<file path="src/rtl/tone_pkg.sv">
// tone_pkg
//   Constants shared by the tone generator and the tone decoder:
//   - the eight note divisors L (the generator toggles its output every L+1 clocks)
//   - the 3-bit note code enumeration {key3,key2,key1}
//   - the decoder FSM state encoding
//   - nominal_half(): maps a note code to its nominal half-period (L+1)
package tone_pkg;

  localparam logic [31:0] DIV_DO  = 32'd191112;
  localparam logic [31:0] DIV_RE  = 32'd170267;
  localparam logic [31:0] DIV_MI  = 32'd151682;
  localparam logic [31:0] DIV_FA  = 32'd143172;
  localparam logic [31:0] DIV_SOL = 32'd127552;
  localparam logic [31:0] DIV_LA  = 32'd113636;
  localparam logic [31:0] DIV_SI  = 32'd101238;
  localparam logic [31:0] DIV_DO2 = 32'd95451;

  typedef enum logic [2:0] {
    NOTE_DO  = 3'd0,
    NOTE_RE  = 3'd1,
    NOTE_MI  = 3'd2,
    NOTE_FA  = 3'd3,
    NOTE_SOL = 3'd4,
    NOTE_LA  = 3'd5,
    NOTE_SI  = 3'd6,
    NOTE_DO2 = 3'd7
  } note_code_e;

  localparam logic [1:0] ST_IDLE    = 2'd0;
  localparam logic [1:0] ST_MEASURE = 2'd1;
  localparam logic [1:0] ST_LOCKED  = 2'd2;

  // The generator counts 0..L before toggling, so one half-period is L+1 clocks.
  function automatic logic [31:0] nominal_half(input logic [2:0] code);
    logic [31:0] div;
    case (note_code_e'(code))
      NOTE_DO:  div = DIV_DO;
      NOTE_RE:  div = DIV_RE;
      NOTE_MI:  div = DIV_MI;
      NOTE_FA:  div = DIV_FA;
      NOTE_SOL: div = DIV_SOL;
      NOTE_LA:  div = DIV_LA;
      NOTE_SI:  div = DIV_SI;
      default:  div = DIV_DO2;
    endcase
    return div + 32'd1;
  endfunction

endpackage

</file>
<file path="src/rtl/tone_classifier.sv">
// tone_classifier
//   Combinational pitch classifier.
//   Ports:
//     h     in  [31:0] measured half-period in clk cycles
//     hit   out        h lies within +/-TOL of one nominal half-period
//     code  out [2:0]  note code of the matching nominal (0 when no hit)
//   The nominals are far more than 2*TOL apart, so at most one entry matches.
module tone_classifier #(
  parameter int unsigned TOL = 64
) (
  input  logic [31:0] h,
  output logic        hit,
  output logic [2:0]  code
);
  import tone_pkg::*;

  localparam logic [31:0] TOL_W = 32'(TOL);

  // Window written as two unsigned bounds so no signed subtraction is needed.
  always_comb begin
    hit  = 1'b0;
    code = 3'd0;
    for (int i = 0; i < 8; i++) begin
      if ((h >= nominal_half(3'(i)) - TOL_W) && (h <= nominal_half(3'(i)) + TOL_W)) begin
        hit  = 1'b1;
        code = 3'(i);
      end
    end
  end

endmodule

</file>
<file path="src/rtl/tone_decoder.sv">
// tone_decoder
//   Measures the half-period of a square-wave audio input, classifies it
//   against the eight note divisors and reports the key code once the pitch
//   has been stable for LOCK_COUNT consecutive half-periods.
//   Ports:
//     clk          in         system clock
//     reset        in         asynchronous, active-high reset
//     audio_in     in         square-wave audio, asynchronous to clk
//     note_code    out [2:0]  decoded key code (000 DO .. 111 DO2)
//     note_valid   out        high while a locked note is present
//     note_change  out        one-cycle pulse on lock or on a code change while valid
//     half_period  out [31:0] last measured half-period in clk cycles
module tone_decoder #(
  parameter int unsigned TOL        = 64,
  parameter int unsigned LOCK_COUNT = 4,
  parameter int unsigned TIMEOUT    = 262143
) (
  input  logic        clk,
  input  logic        reset,
  input  logic        audio_in,
  output logic [2:0]  note_code,
  output logic        note_valid,
  output logic        note_change,
  output logic [31:0] half_period
);
  import tone_pkg::*;

  localparam logic [31:0]       TIMEOUT_W = 32'(TIMEOUT);
  localparam int                CNT_W     = $clog2(LOCK_COUNT + 1);
  localparam logic [CNT_W-1:0]  LOCK_W    = CNT_W'(LOCK_COUNT);

  logic             sync1_q, sync1_d;
  logic             sync2_q, sync2_d;
  logic             prev_q, prev_d;
  logic [31:0]      edge_cnt_q, edge_cnt_d;
  logic [1:0]       state_q, state_d;
  logic [2:0]       cand_q, cand_d;
  logic [CNT_W-1:0] cand_cnt_q, cand_cnt_d;
  logic [2:0]       note_code_q, note_code_d;
  logic             note_valid_q, note_valid_d;
  logic             note_change_q, note_change_d;
  logic [31:0]      half_period_q, half_period_d;

  logic             edge_det;
  logic             timeout;
  logic             hit;
  logic [2:0]       hit_code;

  // The counter value at an edge is exactly the number of cycles since the
  // previous edge, so it is classified directly.
  tone_classifier #(.TOL(TOL)) u_classifier (
    .h    (edge_cnt_q),
    .hit  (hit),
    .code (hit_code)
  );

  always_comb begin
    sync1_d       = audio_in;
    sync2_d       = sync1_q;
    prev_d        = sync2_q;
    edge_cnt_d    = edge_cnt_q;
    state_d       = state_q;
    cand_d        = cand_q;
    cand_cnt_d    = cand_cnt_q;
    note_code_d   = note_code_q;
    note_valid_d  = note_valid_q;
    note_change_d = 1'b0;
    half_period_d = half_period_q;

    edge_det = sync2_q ^ prev_q;
    timeout  = (edge_cnt_q == TIMEOUT_W);

    if (edge_det) begin
      edge_cnt_d = 32'd1;
    end else if (!timeout) begin
      edge_cnt_d = edge_cnt_q + 32'd1;
    end

    case (state_q)
      ST_IDLE: begin
        // First edge only starts the measurement; there is no interval yet.
        if (edge_det) state_d = ST_MEASURE;
      end
      ST_MEASURE, ST_LOCKED: begin
        // An edge takes priority over a coincident timeout.
        if (edge_det) begin
          half_period_d = edge_cnt_q;
          if (!hit) begin
            cand_cnt_d   = '0;
            note_valid_d = 1'b0;
            state_d      = ST_MEASURE;
          end else begin
            if (hit_code == cand_q) begin
              if (cand_cnt_q != LOCK_W) cand_cnt_d = cand_cnt_q + CNT_W'(1);
            end else begin
              cand_d     = hit_code;
              cand_cnt_d = CNT_W'(1);
            end
            // While locked, the old code keeps being reported until the new
            // candidate has accumulated a full lock count.
            if ((cand_cnt_d == LOCK_W) && (!note_valid_q || (cand_d != note_code_q))) begin
              note_code_d   = cand_d;
              note_valid_d  = 1'b1;
              note_change_d = 1'b1;
              state_d       = ST_LOCKED;
            end
          end
        end else if (timeout) begin
          note_valid_d = 1'b0;
          cand_cnt_d   = '0;
          state_d      = ST_IDLE;
        end
      end
      default: state_d = ST_IDLE;
    endcase
  end

  always_ff @(posedge clk or posedge reset) begin
    if (reset) begin
      sync1_q       <= 1'b0;
      sync2_q       <= 1'b0;
      prev_q        <= 1'b0;
      edge_cnt_q    <= '0;
      state_q       <= ST_IDLE;
      cand_q        <= '0;
      cand_cnt_q    <= '0;
      note_code_q   <= '0;
      note_valid_q  <= 1'b0;
      note_change_q <= 1'b0;
      half_period_q <= '0;
    end else begin
      sync1_q       <= sync1_d;
      sync2_q       <= sync2_d;
      prev_q        <= prev_d;
      edge_cnt_q    <= edge_cnt_d;
      state_q       <= state_d;
      cand_q        <= cand_d;
      cand_cnt_q    <= cand_cnt_d;
      note_code_q   <= note_code_d;
      note_valid_q  <= note_valid_d;
      note_change_q <= note_change_d;
      half_period_q <= half_period_d;
    end
  end

  assign note_code   = note_code_q;
  assign note_valid  = note_valid_q;
  assign note_change = note_change_q;
  assign half_period = half_period_q;

endmodule

</file>
<file path="config.mk">
export PLATFORM = asap7
export DESIGN_NAME = tone_decoder
export DESIGN_NICKNAME = d
export VERILOG_FILES = /design/src/rtl/tone_pkg.sv /design/src/rtl/tone_classifier.sv /design/src/rtl/tone_decoder.sv
export SDC_FILE = /design/constraint.sdc
export NUM_CORES = 1
export LEC_CHECK = 0
export ABC_AREA = 1
export BUFFER_PORTS_ARGS = -buffer_cell BUFx2_ASAP7_75t_R
export CORE_ASPECT_RATIO = 1.4
export CORE_MARGIN = 1.2
export CORE_UTILIZATION = 50
export CORNER = WC
export DETAILED_ROUTE_END_ITERATION = 12
export PLACE_DENSITY = 0.69
export REMOVE_ABC_BUFFERS = 1
export SLEW_MARGIN = 20
export SYNTH_ARGS = -nofsm -noshare
export SYNTH_HDL_FRONTEND = slang
export SYNTH_HIERARCHICAL = 1
export SYNTH_MINIMUM_KEEP_SIZE = 0
export SYNTH_SLANG_ARGS = --single-unit
</file>
<file path="constraint.sdc">
# times in ps, capacitances in fF
create_clock -name clk -period 970 [get_ports clk]
set_clock_uncertainty 10 [all_clocks]
set_input_delay 0 -clock clk [delete_from_list [all_inputs] [get_ports clk]]
set_output_delay 0 -clock clk [all_outputs]
set_load 0.5 [all_outputs]
</file>
=== After elaboration in Yosys (flattened, before gate mapping) ===
Cells that the tools add are included.

* Word-level logic and storage cells: 105
* Bits of input ports: 3
* Bits in registers: 80
* Output and inout port bits: 37

* Magnitude comparators: 16
* Bitwise operators: 1
* Reductions and logical operators: 20
* Mux-type cells: 43
* Add/subtract/negate cells: 2
* Equality and inequality tests: 12

{| class="wikitable"
|+ Operator list
! kind !! number
|-
| $ge A32 B17 Y1 const B || 4
|-
| $ge A32 B18 Y1 const B || 4
|-
| $le A32 B17 Y1 const B || 4
|-
| $le A32 B18 Y1 const B || 4
|-
| $mux W32 || 2
|-
| $mux W3 || 16
|-
| $add A32 B1 Y32 const B || 1
|-
| $eq A32 B18 Y1 const B || 1
|-
| $mux W1 || 17
|-
| $mux W2 || 7
|-
| $logic_and A1 B1 Y1 || 9
|-
| $reduce_and A3 Y1 || 3
|-
| $ne A3 B3 Y1 const B || 2
|-
| $ne A2 B2 Y1 const B || 2
|-
| $ne A4 B4 Y1 const B || 1
|-
| $pmux W2 S2 || 1
|-
| $reduce_and A2 Y1 || 2
|-
| $reduce_and A4 Y1 || 1
|-
| $add A3 B1 Y3 const B || 1
|-
| $eq A3 B3 Y1 || 1
|-
| $eq A3 B3 Y1 const B || 1
|-
| $ne A3 B2 Y1 const B || 1
|-
| $ne A3 B3 Y1 || 1
|-
| $eq A2 B1 Y1 const B || 1
|-
| 7 further kinds || 7
|}

=== Longest topological paths before layout ===
Gate-level depths: netlist of run 1.

* Word-level depth: 21
* Depth in mapped cells: 22
* Depth with buffers taken out: 20

=== By module ===
Netlist of run 1, hierarchy kept.

{| class="wikitable"
|+ By module, submodules not included
! module !! times used !! area each (um2) !! sequential area each (um2) !! cells each
|-
| tone_decoder || 1 || 69.240 || 30.326 || 512
|-
| tone_classifier || 1 || 22.380 || 0.000 || 224
|}

=== Worst setup path before layout of run 1 ===
Ideal clock, no wire load.

* Path kind: reg2reg
* Start point: reg edge_cnt_q[16]
* End point: reg note_code_q[0], in the netlist note_code[0]
* Clock period less this slack: 740.8 ps
* Data required time: 920.4 ps
* Cell stages (with the launch flop): 19
* Data arrival time: 691.2 ps
* Buffers on the path: 1
* Slack: 229.2 ps
* Setup time: 39.6 ps
* Cells stage by stage: DFFASRHQNx1 > INVx1 > INVx1 > NAND2x1 > NOR3x1 > NAND2x1 > NOR2x1 > NAND3x1 > NAND2x1 > INVx1 > NAND3x1 > BUFx6f > XNOR2x2 > NOR3x2 > NAND3x1 > NOR2x2 > NAND2x2 > INVx4 > OAI21x1

* Elaborated cells between the ends (all ways): 53
* Classes of those cells: order compare (16); eq/ne (3); mux (23); reduce/logical (11)

{| class="wikitable"
|+ RTL lines
! element !! line !! source
|-
| start, declared || tone_decoder.sv:35 || <nowiki>logic [31:0] edge_cnt_q, edge_cnt_d;</nowiki>
|-
| start signal, assigned || tone_decoder.sv:135 || <nowiki>edge_cnt_q <= edge_cnt_d;</nowiki>
|-
| $ge A32 B18 Y1 / $le A32 B18 Y1 (equally long branches) || tone_classifier.sv:24 || <nowiki>if ((h >= nominal_half(3'(i)) - TOL_W) && (h <= nominal_half(3'(i)) + TOL_W)) begin</nowiki>
|-
| $logic_and A1 B1 Y1 || tone_classifier.sv:24 ||
|-
| $mux W2 (2 in a row) || tone_classifier.sv:24 ||
|-
| $mux W3 (3 in a row) || tone_classifier.sv:24 ||
|-
| $mux W3 * || tone_classifier.sv:24 ||
|-
| net hit_code[1] || tone_decoder.sv:47 || <nowiki>logic [2:0] hit_code;</nowiki>
|-
| $eq A3 B3 Y1 || tone_decoder.sv:93 || <nowiki>if (hit_code == cand_q) begin</nowiki>
|-
| $mux W3 || tone_decoder.sv:93 ||
|-
| $mux W3 || tone_decoder.sv:88 || <nowiki>if (!hit) begin</nowiki>
|-
| $mux W3 || tone_decoder.sv:86 || <nowiki>if (edge_det) begin</nowiki>
|-
| $mux W3 || tone_decoder.sv:79 || <nowiki>case (state_q)</nowiki>
|-
| $ne A3 B3 Y1 || tone_decoder.sv:101 || <nowiki>if ((cand_cnt_d == LOCK_W) && (!note_valid_q || (cand_d != note_code_q))) begin</nowiki>
|-
| $logic_or A1 B1 Y1 || tone_decoder.sv:101 ||
|-
| $logic_and A1 B1 Y1 || tone_decoder.sv:101 ||
|-
| $reduce_and A4 Y1 (no source line) || n/a ||
|-
| end signal, assigned || tone_decoder.sv:139 || <nowiki>note_code_q <= note_code_d;</nowiki>
|-
| end, declared || tone_decoder.sv:39 || <nowiki>logic [2:0] note_code_q, note_code_d;</nowiki>
|}

Mark *: on every way through the listed nets, which the timed path passes. The rest lies on a longest branch. The select of a mux whose other input is x is not followed.
A chain may end at the register's enable or synchronous reset.

=== Final worst setup path of run 1 ===
Same ends and word-level chain as after synthesis.

==> results of run 1 <==
[path summary, 6_finish.rpt]
check	from	to
max	edge_cnt_q[16]$_DFFE_PP0P_	note_code[0]$_DFFE_PP0P_
min	reset	half_period[12]$_DFFE_PP0P_
max reg2reg	edge_cnt_q[16]$_DFFE_PP0P_	note_code[0]$_DFFE_PP0P_
min reg2reg	sync1_q$_DFF_PP0_	prev_d$_DFF_PP0_
max in group asynchronous	reset	note_code[0]$_DFFE_PP0P_
min in group clk	audio_in	sync1_q$_DFF_PP0_
[metrics by stage]
step                total power [mW]  cell area [um2]  worst slack [ps]
floorplan                     0.0780             92.2               135
global placement              0.0838             98.7               155
detailed placement            0.0842             98.7               143
CTS                            0.133              101               136
global route                   0.137              101               103
finish                         0.132              101               138
[power by group through the flow]
stage,registers (mW),logic (mW),clock network [mW]
after detailed placement,0.0518,0.0324,0
after global routing,0.0504,0.0348,0.0521
final,0.0503,0.0327,0.0492
after global placement,0.0517,0.0321,0
after CTS,0.0503,0.0330,0.0498
after floorplan,0.0514,0.0266,0
[worst register-to-register path, stage delays in order, from the launching register on]
cell and delay, ps:
DFFASRHQNx1_ASAP7_75t_R 139, INVx1_ASAP7_75t_R 78, INVx1_ASAP7_75t_R 45, NAND2x1_ASAP7_75t_R 38
NOR3x1_ASAP7_75t_R 38, NAND2x1_ASAP7_75t_R 43, NOR2x1_ASAP7_75t_R 34, NAND3x1_ASAP7_75t_R 32
NAND2x1_ASAP7_75t_R 26, INVx1_ASAP7_75t_R 22, NAND3x1_ASAP7_75t_R 40, XOR2x2_ASAP7_75t_R 66
NAND3x1_ASAP7_75t_R 25, OAI21x1_ASAP7_75t_R 40, NOR2x2_ASAP7_75t_R 45, NAND2x2_ASAP7_75t_R 35
INVx4_ASAP7_75t_R 20, OAI21x1_ASAP7_75t_R 20
[cells in the mapped netlist (all sizes together) (3+ instances only)]
cell type  number  area share, %
INV           134            6.8
NOR2          130             13
NAND2          94             10
DFFASRHQN      80             33
AO21           53            5.1
AND2           33            3.3
OAI21          33            4.2
AOI21          32            4.1
AND3           29            2.8
BUF            26            3.1
NAND3          19            3.6
XOR2           13            2.3
NOR3           12            2.2
OR4            10            1.1
OR3             9           0.88
AND4            8           0.91
XNOR2           8            1.4
OA21            4           0.45
OR2             3           0.29
[repair_timing]
item,CTS,global route
endpoints found under the hold margin,51,0
hold buffers,9,0
setup endpoints to repair,0,0
[flip-flops by register name (all words and copies together), names as in the netlist]
signal,count
note_change,1
prev_d,1
cand_q,3
prev_q,1
state_q,2
sync1_q,1
note_code,3
edge_cnt_q,32
note_valid,1
cand_cnt_q,3
half_period,32
[cell type report]
type / count / area share (%)
Inverter: 134 / 6.24
Clock buffer: 11 / 1.28
Tap cell: 116 / 3.35
Sequential cell: 80 / 30.0
Multi-Input combinational cell: 495 / 51.6
Clock inverter: 4 / 0.332
Tie cell: 80 / 3.46
Timing Repair Buffer: 51 / 3.72
[layer usage]
metal / vias to the layer above / track usage (%)
M6: 2 / 0
M2: 3497 / 17.7
M7: - / 0
M3: 275 / 22.1
M4: 54 / 1.66
M5: 2 / 2.04
M1: 2435 / -
[cells by family (layout without fill, tap and decap cells)]
group,count (synthesis),after routing,synth area share (%)
AO/OA/AOI/OAI,127,127,14.6
XOR/XNOR,21,21,3.68
AND/OR/NAND/NOR,347,347,38.6
buffers and inverters,160,200,9.98
flip-flops,80,80,33.1
other,1,80,0.0477
==> results_tabular.tex, run 1 <==
\begin{tabular}{lr}
\hline
Metric & Value \\
\hline
\multicolumn{2}{l}{\textbf{Power and ir drop}} \\
Power Dens Cells & 1310 nW/um2 \\
Net Sw Power & 0.0524 mW \\
Part of the power in registers & 38.0\% \\
Internal power of the cells & 0.0786 mW \\
Leakage power figure & 1160 nW \\
Clk network pwr share & 37.2\% \\
Worst supply voltage drop on vdd & 498 uV \\
Fraction of power spent switching nets & 39.7\% \\
Logic gate share of total power & 24.7\% \\
\multicolumn{2}{l}{\textbf{Route}} \\
Starting DRC count in detailed routing & 115 \\
M4 routed WL & 96 um \\
Number of antenna-violating nets in the routed design & 0 \\
Routed wire length & 1860 um \\
Vias after detailed routing & 6265 \\
Post-route DRC & 0 \\
Wire length per cell after detailed routing & 1.92 um \\
Routed wire length on M3 & 1090 um \\
Highest metal layer used by the detailed router & M7 \\
DRT M2 WL & 626 um \\
Detailed-router iteration count before antenna repair & 4 \\
DR vias/cell & 6.45 \\
\multicolumn{2}{l}{\textbf{Placement}} \\
Quantity of I/O buffers inserted on ports & 39 \\
Sum of net half-perimeters after detailed placement & 1470 um \\
Placed cell count & 947 \\
Final Wtd Congestion & 0.623 \\
\multicolumn{2}{l}{\textbf{Clock network}} \\
Post-CTS setup buffer count & 0 \\
Number of H-tree levels & 3 \\
Clock tree root driver cell & BUFx4\_ASAP7\_75t\_R \\
Number of buffers added by the clock tree synthesis step & 9 \\
Clock tree buffer depth & 2 \\
Clock network latency to the later pin of the worst-skew pair & 97 ps \\
TritonCTS Sinks & 80 \\
Clock tree from TritonCTS & built \\
Number of cells upsized or downsized after cts & 0 \\
Worst-path clk slew & 41 ps \\
\multicolumn{2}{l}{\textbf{Layout}} \\
Commonest cells after routing, fill and taps aside & NOR2x1\_ASAP7\_75t\_R, INVx1\_ASAP7\_75t\_R, DFFASRHQNx1\_ASAP7\_75t\_R, TIEHIx1\_ASAP7\_75t\_R, NAND2x1\_ASAP7\_75t\_R \\
Post-Route Utilization & 56.6\% \\
Sequential cell area & 30.3 um2 \\
Area used by multi-input combinational logic & 52.1 um2 \\
Share of layout cells above drive strength 1 & 22.2\% \\
Number of standard cells in the layout, taps in and fillers out & 971 \\
Final antenna diode count & 0 \\
Fillers & 1015 \\
Syn-to-layout area delta & 10.2\% \\
Number of nets in the layout & 854 \\
Most common cell after layout, fill and taps aside & NOR2x1\_ASAP7\_75t\_R \\
\multicolumn{2}{l}{\textbf{Critical path}} \\
Sum of buffers and inverters on the critical path & 4 \\
Required time reported for the critical path endpoint & 1022 ps \\
Largest fanout on the critical path & 6 \\
CP delay by family, top & simple AND/OR/NAND/NOR gates \\
Worst Path Class, Setup & register to register \\
Kind of end point of the critical path & register \\
Critical-path cell list & INVx1, INVx1, NAND2x1, NOR3x1, NAND2x1, NOR2x1, NAND3x1, NAND2x1, INVx1, NAND3x1, XOR2x2, NAND3x1, OAI21x1, NOR2x2, NAND2x2, INVx4, OAI21x1 \\
Category of the worst setup path launch point & register \\
FF-to-FF setup slack & 138 ps \\
Depth of the worst register-to-register path & 17 \\
Critical Path Max Stage Delay & 139 ps \\
Data arrival time of the critical path & 884 ps \\
Total stage count of the critical path & 17 \\
Slowest cell on the critical path & DFFASRHQNx1\_ASAP7\_75t\_R \\
\multicolumn{2}{l}{\textbf{STA}} \\
Max-slew violation count & 0 \\
Setup repair after global routing missed its margin & false \\
Worst hold margin & 15.0 ps \\
Setup TNS Final & 0 ps \\
Final Hold Vio Count & 0 \\
Actual slew at the worst max-slew pin & 240 ps \\
Endpoints failing setup & 0 \\
Shortest period the worst path allows & 832 ps \\
Portion of the clock cycle consumed by the worst path in the final layout & 85.7\% \\
Maximum frequency from static timing analysis & 1200 MHz \\
Relative slew slack & 25.0\% \\
\multicolumn{2}{l}{\textbf{Synth}} \\
Top flip-flop cell by instance count after synthesis & DFFASRHQNx1\_ASAP7\_75t\_R \\
Cell area after synthesis & 91.6 um2 \\
Post-synthesis average cell area & 0.124 um2 \\
Proportion of synthesized flip-flops having asynchronous set or reset & 100\% \\
Sequential element share of the synthesized area & 33.1\% \\
Count of synthesis-stage warnings from yosys & 33 \\
Flip-flop and latch count after synthesis & 80 \\
Cells after Synth & 736 \\
Unique cell type count in the Yosys netlist & 38 \\
\multicolumn{2}{l}{\textbf{Floorplanning}} \\
I/O pin cnt & 40 \\
Horizontal die dimension & 13.8 um \\
Y dimension of the die & 18.4 um \\
Standard-cell row count & 58 \\
Area of the placeable core & 178 um2 \\
Floorplan die area & 255 um2 \\
Initial standard-cell utilization of the core & 51.3\% \\
\multicolumn{2}{l}{\textbf{Run status}} \\
Outcome & completed \\
\multicolumn{2}{l}{\textbf{Min path}} \\
Worst hold path class & input pin to asynchronous set/reset pin \\
\multicolumn{2}{l}{\textbf{Global route}} \\
Total GRT Usage & 9.11\% \\
Total gr overflow & 0 \\
Maximum number of pins on one net before global-route repair & 67 \\
Number of global-route vias before repair & 6063 \\
Global-route wire length before repair & 3010 um \\
\multicolumn{2}{l}{\textbf{Run}} \\
Number of max-cap violations & 0 \\
\hline
\end{tabular}
No activity file was read; power rests on OpenSTA's default activity.
==> inputs of run 2 (changes only) <==
- SYNTH_HIERARCHICAL: 1 -> default
- SYNTH_MINIMUM_KEEP_SIZE: 0 -> default
==> run 2 against run 1 <==
  * Sequential power rose by 1%
  * Non-clock buffer count stayed put
  * Largest cell class unchanged
  * First-iteration DRC count down 9.6%
  * Final cell count grew 3.5%
==> results_tabular.tex, run 2 <==
\begin{tabular}{lr}
\hline
Metric & Value \\
\hline
\multicolumn{2}{l}{\textbf{Synth}} \\
Sequential element share of the synthesized area & 32.3\% (-0.82 points) \\
Top flip-flop cell by instance count after synthesis & DFFASRHQNx1\_ASAP7\_75t\_R \\
Post-synthesis average cell area & 0.122 um2 (-2.0\%) \\
Synth cell count leaders & INVx1\_ASAP7\_75t\_R, NAND2x1\_ASAP7\_75t\_R, DFFASRHQNx1\_ASAP7\_75t\_R, NOR2x1\_ASAP7\_75t\_R, AO21x1\_ASAP7\_75t\_R \\
Cell area after synthesis & 94.0 um2 (+2.5\%) \\
Count of synthesis-stage warnings from yosys & 1 (-97\%) \\
Post-synth top area cell & DFFASRHQNx1\_ASAP7\_75t\_R \\
Proportion of synthesized flip-flops having asynchronous set or reset & 100\% (unchanged) \\
Flip-flop and latch count after synthesis & 80 (unchanged) \\
Top cells by area, synth & DFFASRHQNx1\_ASAP7\_75t\_R, NAND2x1\_ASAP7\_75t\_R, NOR2x1\_ASAP7\_75t\_R \\
Unique cell type count in the Yosys netlist & 36 (-5.3\%) \\
Cells after Synth & 770 (+4.6\%) \\
Fraction of synthesized cell area taken by the top area cell type & 32.3\% (-0.82 points) \\
Most frequent cell after synthesis & INVx1\_ASAP7\_75t\_R \\
\multicolumn{2}{l}{\textbf{Critical path}} \\
Reg2Reg Launch Point & edge\_cnt\_q[7]\$\_DFFE\_PP0P\_ \\
FF-to-FF setup slack & 231 ps (+92 ps) \\
Critical-path cell list & INVx2, NAND2x1, NOR2x1, NAND2x1, AOI21x1, NOR2x1, OAI21x1, AOI21x1, NAND2x2, OR2x2, NAND2x2, INVx2, AOI21x1, AND3x1, INVx3, OAI21x1 \\
Category of the worst setup path launch point & register \\
Required time reported for the critical path endpoint & 1027 ps (+5 ps) \\
Depth of the worst register-to-register path & 16 (-1) \\
Data arrival time of the critical path & 797 ps (-87 ps) \\
Crit-path most repeated cell & AOI21x1\_ASAP7\_75t\_R \\
CP delay by family, top & simple AND/OR/NAND/NOR gates \\
Slowest cell on the critical path & DFFASRHQNx1\_ASAP7\_75t\_R \\
Critical Path Max Stage Delay & 164 ps (+25 ps) \\
Kind of end point of the critical path & register \\
End of the worst register-to-register path & state\_q[1]\$\_DFFE\_PP0P\_ \\
Sum of buffers and inverters on the critical path & 3 (-1) \\
Largest fanout on the critical path & 8 (+2) \\
Worst Path Class, Setup & register to register \\
\multicolumn{2}{l}{\textbf{Layout}} \\
Number of nets in the layout & 885 (+3.6\%) \\
Most common cell after layout, fill and taps aside & INVx1\_ASAP7\_75t\_R \\
Number of standard cells in the layout, taps in and fillers out & 1005 (+3.5\%) \\
Share of layout cells above drive strength 1 & 22.1\% (-0.13 points) \\
Syn-to-layout area delta & 10.7\% \\
Fillers & 1035 (+2.0\%) \\
Post-Route Utilization & 56.7\% (+0.13 points) \\
Commonest cells after routing, fill and taps aside & INVx1\_ASAP7\_75t\_R, NAND2x1\_ASAP7\_75t\_R, NOR2x1\_ASAP7\_75t\_R, DFFASRHQNx1\_ASAP7\_75t\_R, TIEHIx1\_ASAP7\_75t\_R \\
Final antenna diode count & 0 (unchanged) \\
\multicolumn{2}{l}{\textbf{Route}} \\
Starting DRC count in detailed routing & 104 (-9.6\%) \\
DR vias/cell & 6.68 (+3.5\%) \\
Number of antenna-violating nets in the routed design & 0 (unchanged) \\
Detailed-router iteration count before antenna repair & 4 (unchanged) \\
Post-route DRC & 0 (unchanged) \\
Vias after detailed routing & 6713 (+7.2\%) \\
Routed wire length & 2020 um (+8.8\%) \\
Wire length per cell after detailed routing & 2.01 um (+5.1\%) \\
\multicolumn{2}{l}{\textbf{STA}} \\
Setup TNS Final & 0 ps (unchanged) \\
Final Hold Vio Count & 0 (unchanged) \\
Relative slew slack & 33.7\% (+8.7 points) \\
Max-slew violation count & 0 (unchanged) \\
Actual slew at the worst max-slew pin & 212 ps (-27.8 ps) \\
Maximum frequency from static timing analysis & 1350 MHz (+12\%) \\
Setup repair after global routing missed its margin & false \\
Endpoints failing setup & 0 (unchanged) \\
Shortest period the worst path allows & 739 ps (-92.2 ps) \\
Setup WS post-layout & 231 ps (+92.2 ps) \\
Portion of the clock cycle consumed by the worst path in the final layout & 76.2\% (-9.5 points) \\
\multicolumn{2}{l}{\textbf{Power and ir drop}} \\
Leakage power figure & 1220 nW (+4.7\%) \\
Part of the power in registers & 37.8\% (-0.2 points) \\
Final total power & 0.135 mW (+2.2\%) \\
Worst supply voltage drop on vdd & 763 uV (+53\%) \\
Clk network pwr share & 37.2\% (about the same) \\
Internal power of the cells & 0.0778 mW (-0.93\%) \\
Power Dens Cells & 1300 nW/um2 (-0.75\%) \\
Fraction of power spent switching nets & 41.4\% (+1.8 points) \\
Logic gate share of total power & 25.0\% (+0.3 points) \\
Net Sw Power & 0.0559 mW (+6.7\%) \\
\multicolumn{2}{l}{\textbf{Clock network}} \\
Clock tree buffer depth & 2 (unchanged) \\
Number of cells upsized or downsized after cts & 0 (unchanged) \\
TritonCTS Sinks & 80 (unchanged) \\
Clock network latency to the later pin of the worst-skew pair & 99 ps (+2 ps) \\
Worst-path clk slew & 42 ps (about the same) \\
Hold buffer count at cts & 9 (unchanged) \\
Number of H-tree levels & 3 (unchanged) \\
Clock tree root driver cell & BUFx4\_ASAP7\_75t\_R \\
Clock tree from TritonCTS & built \\
Number of buffers added by the clock tree synthesis step & 9 (unchanged) \\
Post-CTS setup buffer count & 0 (unchanged) \\
\multicolumn{2}{l}{\textbf{Global route}} \\
Number of global-route vias before repair & 6396 (+5.5\%) \\
Global-route wire length before repair & 3210 um (+6.5\%) \\
Maximum number of pins on one net before global-route repair & 37 (-45\%) \\
Total GRT Usage & 9.65\% (+0.54 points) \\
Total gr overflow & 0 (unchanged) \\
\multicolumn{2}{l}{\textbf{Run status}} \\
Outcome & completed \\
\multicolumn{2}{l}{\textbf{Floorplanning}} \\
Y dimension of the die & 18.6 um (+1.1\%) \\
I/O pin cnt & 40 (unchanged) \\
Standard-cell row count & 59 (+1.7\%) \\
Horizontal die dimension & 14.0 um (+1.0\%) \\
Initial standard-cell utilization of the core & 51.3\% (-0.071 points) \\
Floorplan die area & 260 um2 (+2.2\%) \\
Area of the placeable core & 183 um2 (+2.7\%) \\
\multicolumn{2}{l}{\textbf{Placement}} \\
Sum of net half-perimeters after detailed placement & 1620 um (+9.9\%) \\
Final Wtd Congestion & 0.615 (-1.3\%) \\
Placed cell count & 980 (+3.5\%) \\
Dpl ws & 234 ps (+91.4 ps) \\
Quantity of I/O buffers inserted on ports & 39 (unchanged) \\
\multicolumn{2}{l}{\textbf{Min path}} \\
Worst hold path class & input pin to asynchronous set/reset pin \\
\multicolumn{2}{l}{\textbf{Run}} \\
Number of max-cap violations & 0 (unchanged) \\
\hline
\end{tabular}
-- run 2: area by class of cell --
type | instances | area, um2 | area share, %
Tie cell | 80 | 3.50 | 3.37
Multi-Input combinational cell | 527 | 54.5 | 52.5
Sequential cell | 80 | 30.3 | 29.2
Clock inverter | 6 | 1.01 | 0.968
Tap cell | 118 | 3.44 | 3.31
Clock buffer | 10 | 1.12 | 1.08
Inverter | 133 | 6.31 | 6.07
Timing Repair Buffer | 51 | 3.72 | 3.58
-- run 2: metrics by stage --
step	hold slack (ps)	area, um2
finish	4.04	104
global route	5.42	104
CTS	3.88	104
global placement	-2.82	101
floorplan	-28.9	94.6
detailed placement	-2.80	101
-- run 2: power groups by stage --
stage	combinational (mW)	clock [mW]	sequential, mW
after CTS	0.0340	0.0508	0.0511
after global placement	0.0333	0	0.0525
final	0.0338	0.0502	0.0510
after detailed placement	0.0334	0	0.0526
after floorplan	0.0260	0	0.0523
after global routing	0.0360	0.0534	0.0513
-- run 2: worst max-delay path by stage --
stage | from | endpoint | slack [ps] | cells after the start
floorplan | prev_d$_DFF_PP0_ | note_code[1]$_DFFE_PP0P_ | 228 | 7
global placement | edge_cnt_q[7]$_DFFE_PP0P_ | state_q[1]$_DFFE_PP0P_ | 239 | 15
detailed placement | edge_cnt_q[7]$_DFFE_PP0P_ | state_q[1]$_DFFE_PP0P_ | 234 | 15
CTS | edge_cnt_q[7]$_DFFE_PP0P_ | state_q[1]$_DFFE_PP0P_ | 231 | 15
global route | edge_cnt_q[7]$_DFFE_PP0P_ | state_q[1]$_DFFE_PP0P_ | 207 | 15
finish | edge_cnt_q[7]$_DFFE_PP0P_ | state_q[1]$_DFFE_PP0P_ | 231 | 16
-- run 2: cell families after synthesis --
logic type | count (synthesis) | synth area share [%]
compound gates | 162 | 17.9
xor+xnor | 11 | 1.91
simple gates | 354 | 38.3
other cells | 1 | 0.0466
buf+inv | 162 | 9.62
flops | 80 | 32.3
-- run 2: worst min-delay path: cells and delay by family --
family | cells | cell delay (ps)
buf+inv | 5 | 167
-- run 2: layer usage --
| metal | wire length, um | track usage [%] |
|---|---|---|
| M2 | 685 | 18.9 |
| M3 | 1160 | 23.1 |
| M4 | 117 | 1.84 |
| M5 | 59 | 2.45 |
| M6 | 0 | 0 |
| M7 | 0 | 0 |
==> inputs of run 3 (changes only) <==
- ABC_AREA: 1 -> 0
- PLACE_DENSITY: 0.69 -> 0.7
- clock period: 970 -> 750 ps (I/O delays scaled with it)
==> run 3 against run 2 <==
  * Global-route usage down 0.27 points
  * Fmax up 1.1%
  * Hold slack better by 4.4 ps
  * Register-to-register slack worse by 210 ps
  * Die area down 13%
  * Critical path type unchanged
  * Largest power group unchanged
  * Highest routed layer unchanged
==> results_tabular.tex, run 3 <==
\begin{tabular}{lr}
\hline
Metric & Value \\
\hline
\multicolumn{2}{l}{\textbf{Run status}} \\
Outcome & completed \\
\multicolumn{2}{l}{\textbf{Clock network}} \\
TritonCTS Sinks & 80 (unchanged) \\
Clock tree from TritonCTS & built \\
Clock network latency to the later pin of the worst-skew pair & 96 ps (-3 ps) \\
Clock tree buffer depth & 2 (unchanged) \\
Worst-path clk slew & 39 ps (-3 ps) \\
Number of buffers added by the clock tree synthesis step & 9 (unchanged) \\
Post-CTS setup buffer count & 0 (unchanged) \\
Number of H-tree levels & 3 (unchanged) \\
Clock tree root driver cell & BUFx4\_ASAP7\_75t\_R \\
\multicolumn{2}{l}{\textbf{Power and ir drop}} \\
Leakage power figure & 1060 nW (-13\%) \\
Worst supply voltage drop on vdd & 1040 uV (+37\%) \\
Power Dens Cells & 2090 nW/um2 (+61\%) \\
\multicolumn{2}{l}{\textbf{Route}} \\
Routed wire length on M3 & 917 um (-21\%) \\
DRT M2 WL & 577 um (-16\%) \\
Post-route DRC & 0 (unchanged) \\
DR vias/cell & 7.11 (+6.4\%) \\
Wire length per cell after detailed routing & 2.03 um (+0.69\%) \\
Detailed-router iteration count before antenna repair & 4 (unchanged) \\
M4 routed WL & 163 um (+39\%) \\
Number of antenna-violating nets in the routed design & 0 (unchanged) \\
Routed wire length & 1740 um (-14\%) \\
Starting DRC count in detailed routing & 119 (+14\%) \\
Vias after detailed routing & 6089 (-9.3\%) \\
\multicolumn{2}{l}{\textbf{STA}} \\
Shortest period the worst path allows & 731 ps (-7.84 ps) \\
Maximum frequency from static timing analysis & 1370 MHz (+1.1\%) \\
Relative slew slack & 29.4\% (-4.3 points) \\
Setup repair after global routing missed its margin & false \\
Worst hold margin & 8.42 ps (+4.38 ps) \\
Final Hold Vio Count & 0 (unchanged) \\
Max-slew violation count & 0 (unchanged) \\
Portion of the clock cycle consumed by the worst path in the final layout & 97.5\% (+21 points) \\
Endpoints failing setup & 0 (unchanged) \\
Actual slew at the worst max-slew pin & 226 ps (+13.7 ps) \\
\multicolumn{2}{l}{\textbf{Critical path}} \\
Critical Path Max Stage Delay & 93 ps (-71 ps) \\
Kind of end point of the critical path & register \\
Data arrival time of the critical path & 790 ps (-7 ps) \\
Required time reported for the critical path endpoint & 808 ps (-219 ps) \\
Largest fanout on the critical path & 16 (+8) \\
Depth of the worst register-to-register path & 10 (-6) \\
Worst Path Class, Setup & register to register \\
Reg2Reg Launch Point & edge\_cnt\_q[6]\$\_DFFE\_PP0P\_ \\
Category of the worst setup path launch point & register \\
Critical-path cell list & BUFx3, AND2x2, AND5x1, AND5x1, OA31x2, OR4x1, XNOR2x2, OR4x1, NAND3x1, OA21x2 \\
End of the worst register-to-register path & note\_code[1]\$\_DFFE\_PP0P\_ \\
FF-to-FF setup slack & 19 ps (-212 ps) \\
Slowest cell on the critical path & DFFASRHQNx1\_ASAP7\_75t\_R \\
\multicolumn{2}{l}{\textbf{Min path}} \\
Worst hold path class & input pin to asynchronous set/reset pin \\
\multicolumn{2}{l}{\textbf{Layout}} \\
Finished Cell Area & 91.7 um2 (-12\%) \\
Area used by multi-input combinational logic & 42.8 um2 (-21\%) \\
Sequential cell area & 30.3 um2 (unchanged) \\
Post-Route Utilization & 59.4\% (+2.7 points) \\
Syn-to-layout area delta & 15.7\% \\
Commonest cells after routing, fill and taps aside & BUFx2\_ASAP7\_75t\_R, DFFASRHQNx1\_ASAP7\_75t\_R, TIEHIx1\_ASAP7\_75t\_R \\
Fillers & 881 (-15\%) \\
Number of nets in the layout & 747 (-16\%) \\
Most common cell after layout, fill and taps aside & BUFx2\_ASAP7\_75t\_R \\
Final antenna diode count & 0 (unchanged) \\
Share of layout cells above drive strength 1 & 34.4\% (+12 points) \\
\multicolumn{2}{l}{\textbf{Floorplanning}} \\
Area of the placeable core & 154 um2 (-16\%) \\
Standard-cell row count & 54 (-8.5\%) \\
Floorplan die area & 226 um2 (-13\%) \\
Horizontal die dimension & 13.0 um (-6.7\%) \\
Initial standard-cell utilization of the core & 51.4\% (+0.12 points) \\
I/O pin cnt & 40 (unchanged) \\
Y dimension of the die & 17.3 um (-7.1\%) \\
\multicolumn{2}{l}{\textbf{Placement}} \\
Sum of net half-perimeters after detailed placement & 1340 um (-17\%) \\
DP Area & 88.9 um2 (-12\%) \\
Quantity of I/O buffers inserted on ports & 39 (unchanged) \\
Final Wtd Congestion & 0.631 (+2.7\%) \\
\multicolumn{2}{l}{\textbf{Synth}} \\
Post-synthesis average cell area & 0.131 um2 (+7.4\%) \\
Cells after Synth & 605 (-21\%) \\
Fraction of synthesized cell area taken by the top area cell type & 38.2\% (+6.0 points) \\
Sequential element share of the synthesized area & 38.2\% (+6.0 points) \\
Top flip-flop cell by instance count after synthesis & DFFASRHQNx1\_ASAP7\_75t\_R \\
Count of synthesis-stage warnings from yosys & 1 (unchanged) \\
Proportion of synthesized flip-flops having asynchronous set or reset & 100\% (unchanged) \\
Post-synth top area cell & DFFASRHQNx1\_ASAP7\_75t\_R \\
Top cells by area, synth & DFFASRHQNx1\_ASAP7\_75t\_R, OA21x2\_ASAP7\_75t\_R, NAND2x1\_ASAP7\_75t\_R \\
Synth cell count leaders & DFFASRHQNx1\_ASAP7\_75t\_R, INVx1\_ASAP7\_75t\_R, OA21x2\_ASAP7\_75t\_R, NAND2x1\_ASAP7\_75t\_R \\
Most frequent cell after synthesis & DFFASRHQNx1\_ASAP7\_75t\_R \\
Cell area after synthesis & 79.3 um2 (-16\%) \\
Flip-flop and latch count after synthesis & 80 (unchanged) \\
Unique cell type count in the Yosys netlist & 32 (-11\%) \\
\multicolumn{2}{l}{\textbf{Global route}} \\
Global-route wire length before repair & 2780 um (-13\%) \\
Number of global-route vias before repair & 5644 (-12\%) \\
Total GRT Usage & 9.38\% (-0.27 points) \\
Maximum number of pins on one net before global-route repair & 44 (+19\%) \\
Total gr overflow & 0 (unchanged) \\
\multicolumn{2}{l}{\textbf{Run}} \\
Number of max-cap violations & 0 (unchanged) \\
\hline
\end{tabular}
-- run 3: per-layer routing --
layer | GRT usage [%] | vias up | part of all wire [%]
M5 | 2.97 | 0 | 4.5
M1 | - | 2333 | -
M7 | 0 | - | 0
M6 | 0 | 0 | 0
M4 | 2.22 | 56 | 9.4
M2 | 19.8 | 3320 | 33
M3 | 20.5 | 380 | 53
-- run 3: power by group --
group	leakage, nW	switching (mW)	internal (mW)	total, mW
registers	165	0.00219	0.0745	0.0768
clock network	33.1	0.0362	0.0317	0.0679
logic	865	0.0245	0.0218	0.0472
-- run 3: what timing repair did --
| item | 4_1_cts | 5_1_grt |
|---|---|---|
| hold buffers | 9 | 0 |
| endpoints found under the hold margin | 44 | 0 |
| setup endpoints to repair | 0 | 0 |
-- run 3: how the worst max path moves through the flow --
stage	from	to	slack [ps]	depth (start not counted)
2_1_floorplan	edge_cnt_q[2]$_DFFE_PP0P_	edge_cnt_q[31]$_DFFE_PP0P_	-76	9
3_3_place_gp	edge_cnt_q[4]$_DFFE_PP0P_	edge_cnt_q[31]$_DFFE_PP0P_	37	9
3_5_place_dp	edge_cnt_q[6]$_DFFE_PP0P_	note_code[1]$_DFFE_PP0P_	34	10
4_1_cts	edge_cnt_q[6]$_DFFE_PP0P_	note_code[1]$_DFFE_PP0P_	28	10
5_1_grt	edge_cnt_q[6]$_DFFE_PP0P_	note_code[1]$_DFFE_PP0P_	4	10
6_report	edge_cnt_q[6]$_DFFE_PP0P_	note_code[1]$_DFFE_PP0P_	19	10
-- run 3: cell families (layout without fill, tap and decap cells) --
family	after synthesis	count (layout)	share of synthesized area, %
and+or+nand+nor	253	253	30.4
AOI/OAI and AO/OA	140	140	19.9
buffers and inverters	113	178	7.70
DFF	80	80	38.2
xor gates and xnor gates	18	18	3.64
other	1	80	0.0551
-- run 3: layout make-up --
cell class | instances | area share [%]
sequential | 80 | 33.1
multi-input combinational | 411 | 46.7
tap | 108 | 3.43
clock inverter | 4 | 0.652
clock buffer | 12 | 1.64
tie | 80 | 3.81
timing repair buffer | 89 | 7.20
inverter | 73 | 3.51
-- run 3: per-stage QoR --
step,TNS (ps),setup slack (ps),power [mW],cells
after floorplan,-131,-76.3,0.113,644
after detailed placement,0,34.1,0.126,832
after global placement,0,36.9,0.125,832
after global routing,0,4.00,0.199,857
after CTS,0,27.6,0.193,857
final,0,18.5,0.192,857
-- run 3: critical path, delay by kind of cell, from the launching register on --
family,cells,cell delay [ps]
AND/OR/NAND/NOR,6,378
flip-flops,1,93
buffers and inverters,1,54
XOR/XNOR,1,58
AO/OA/AOI/OAI,2,105
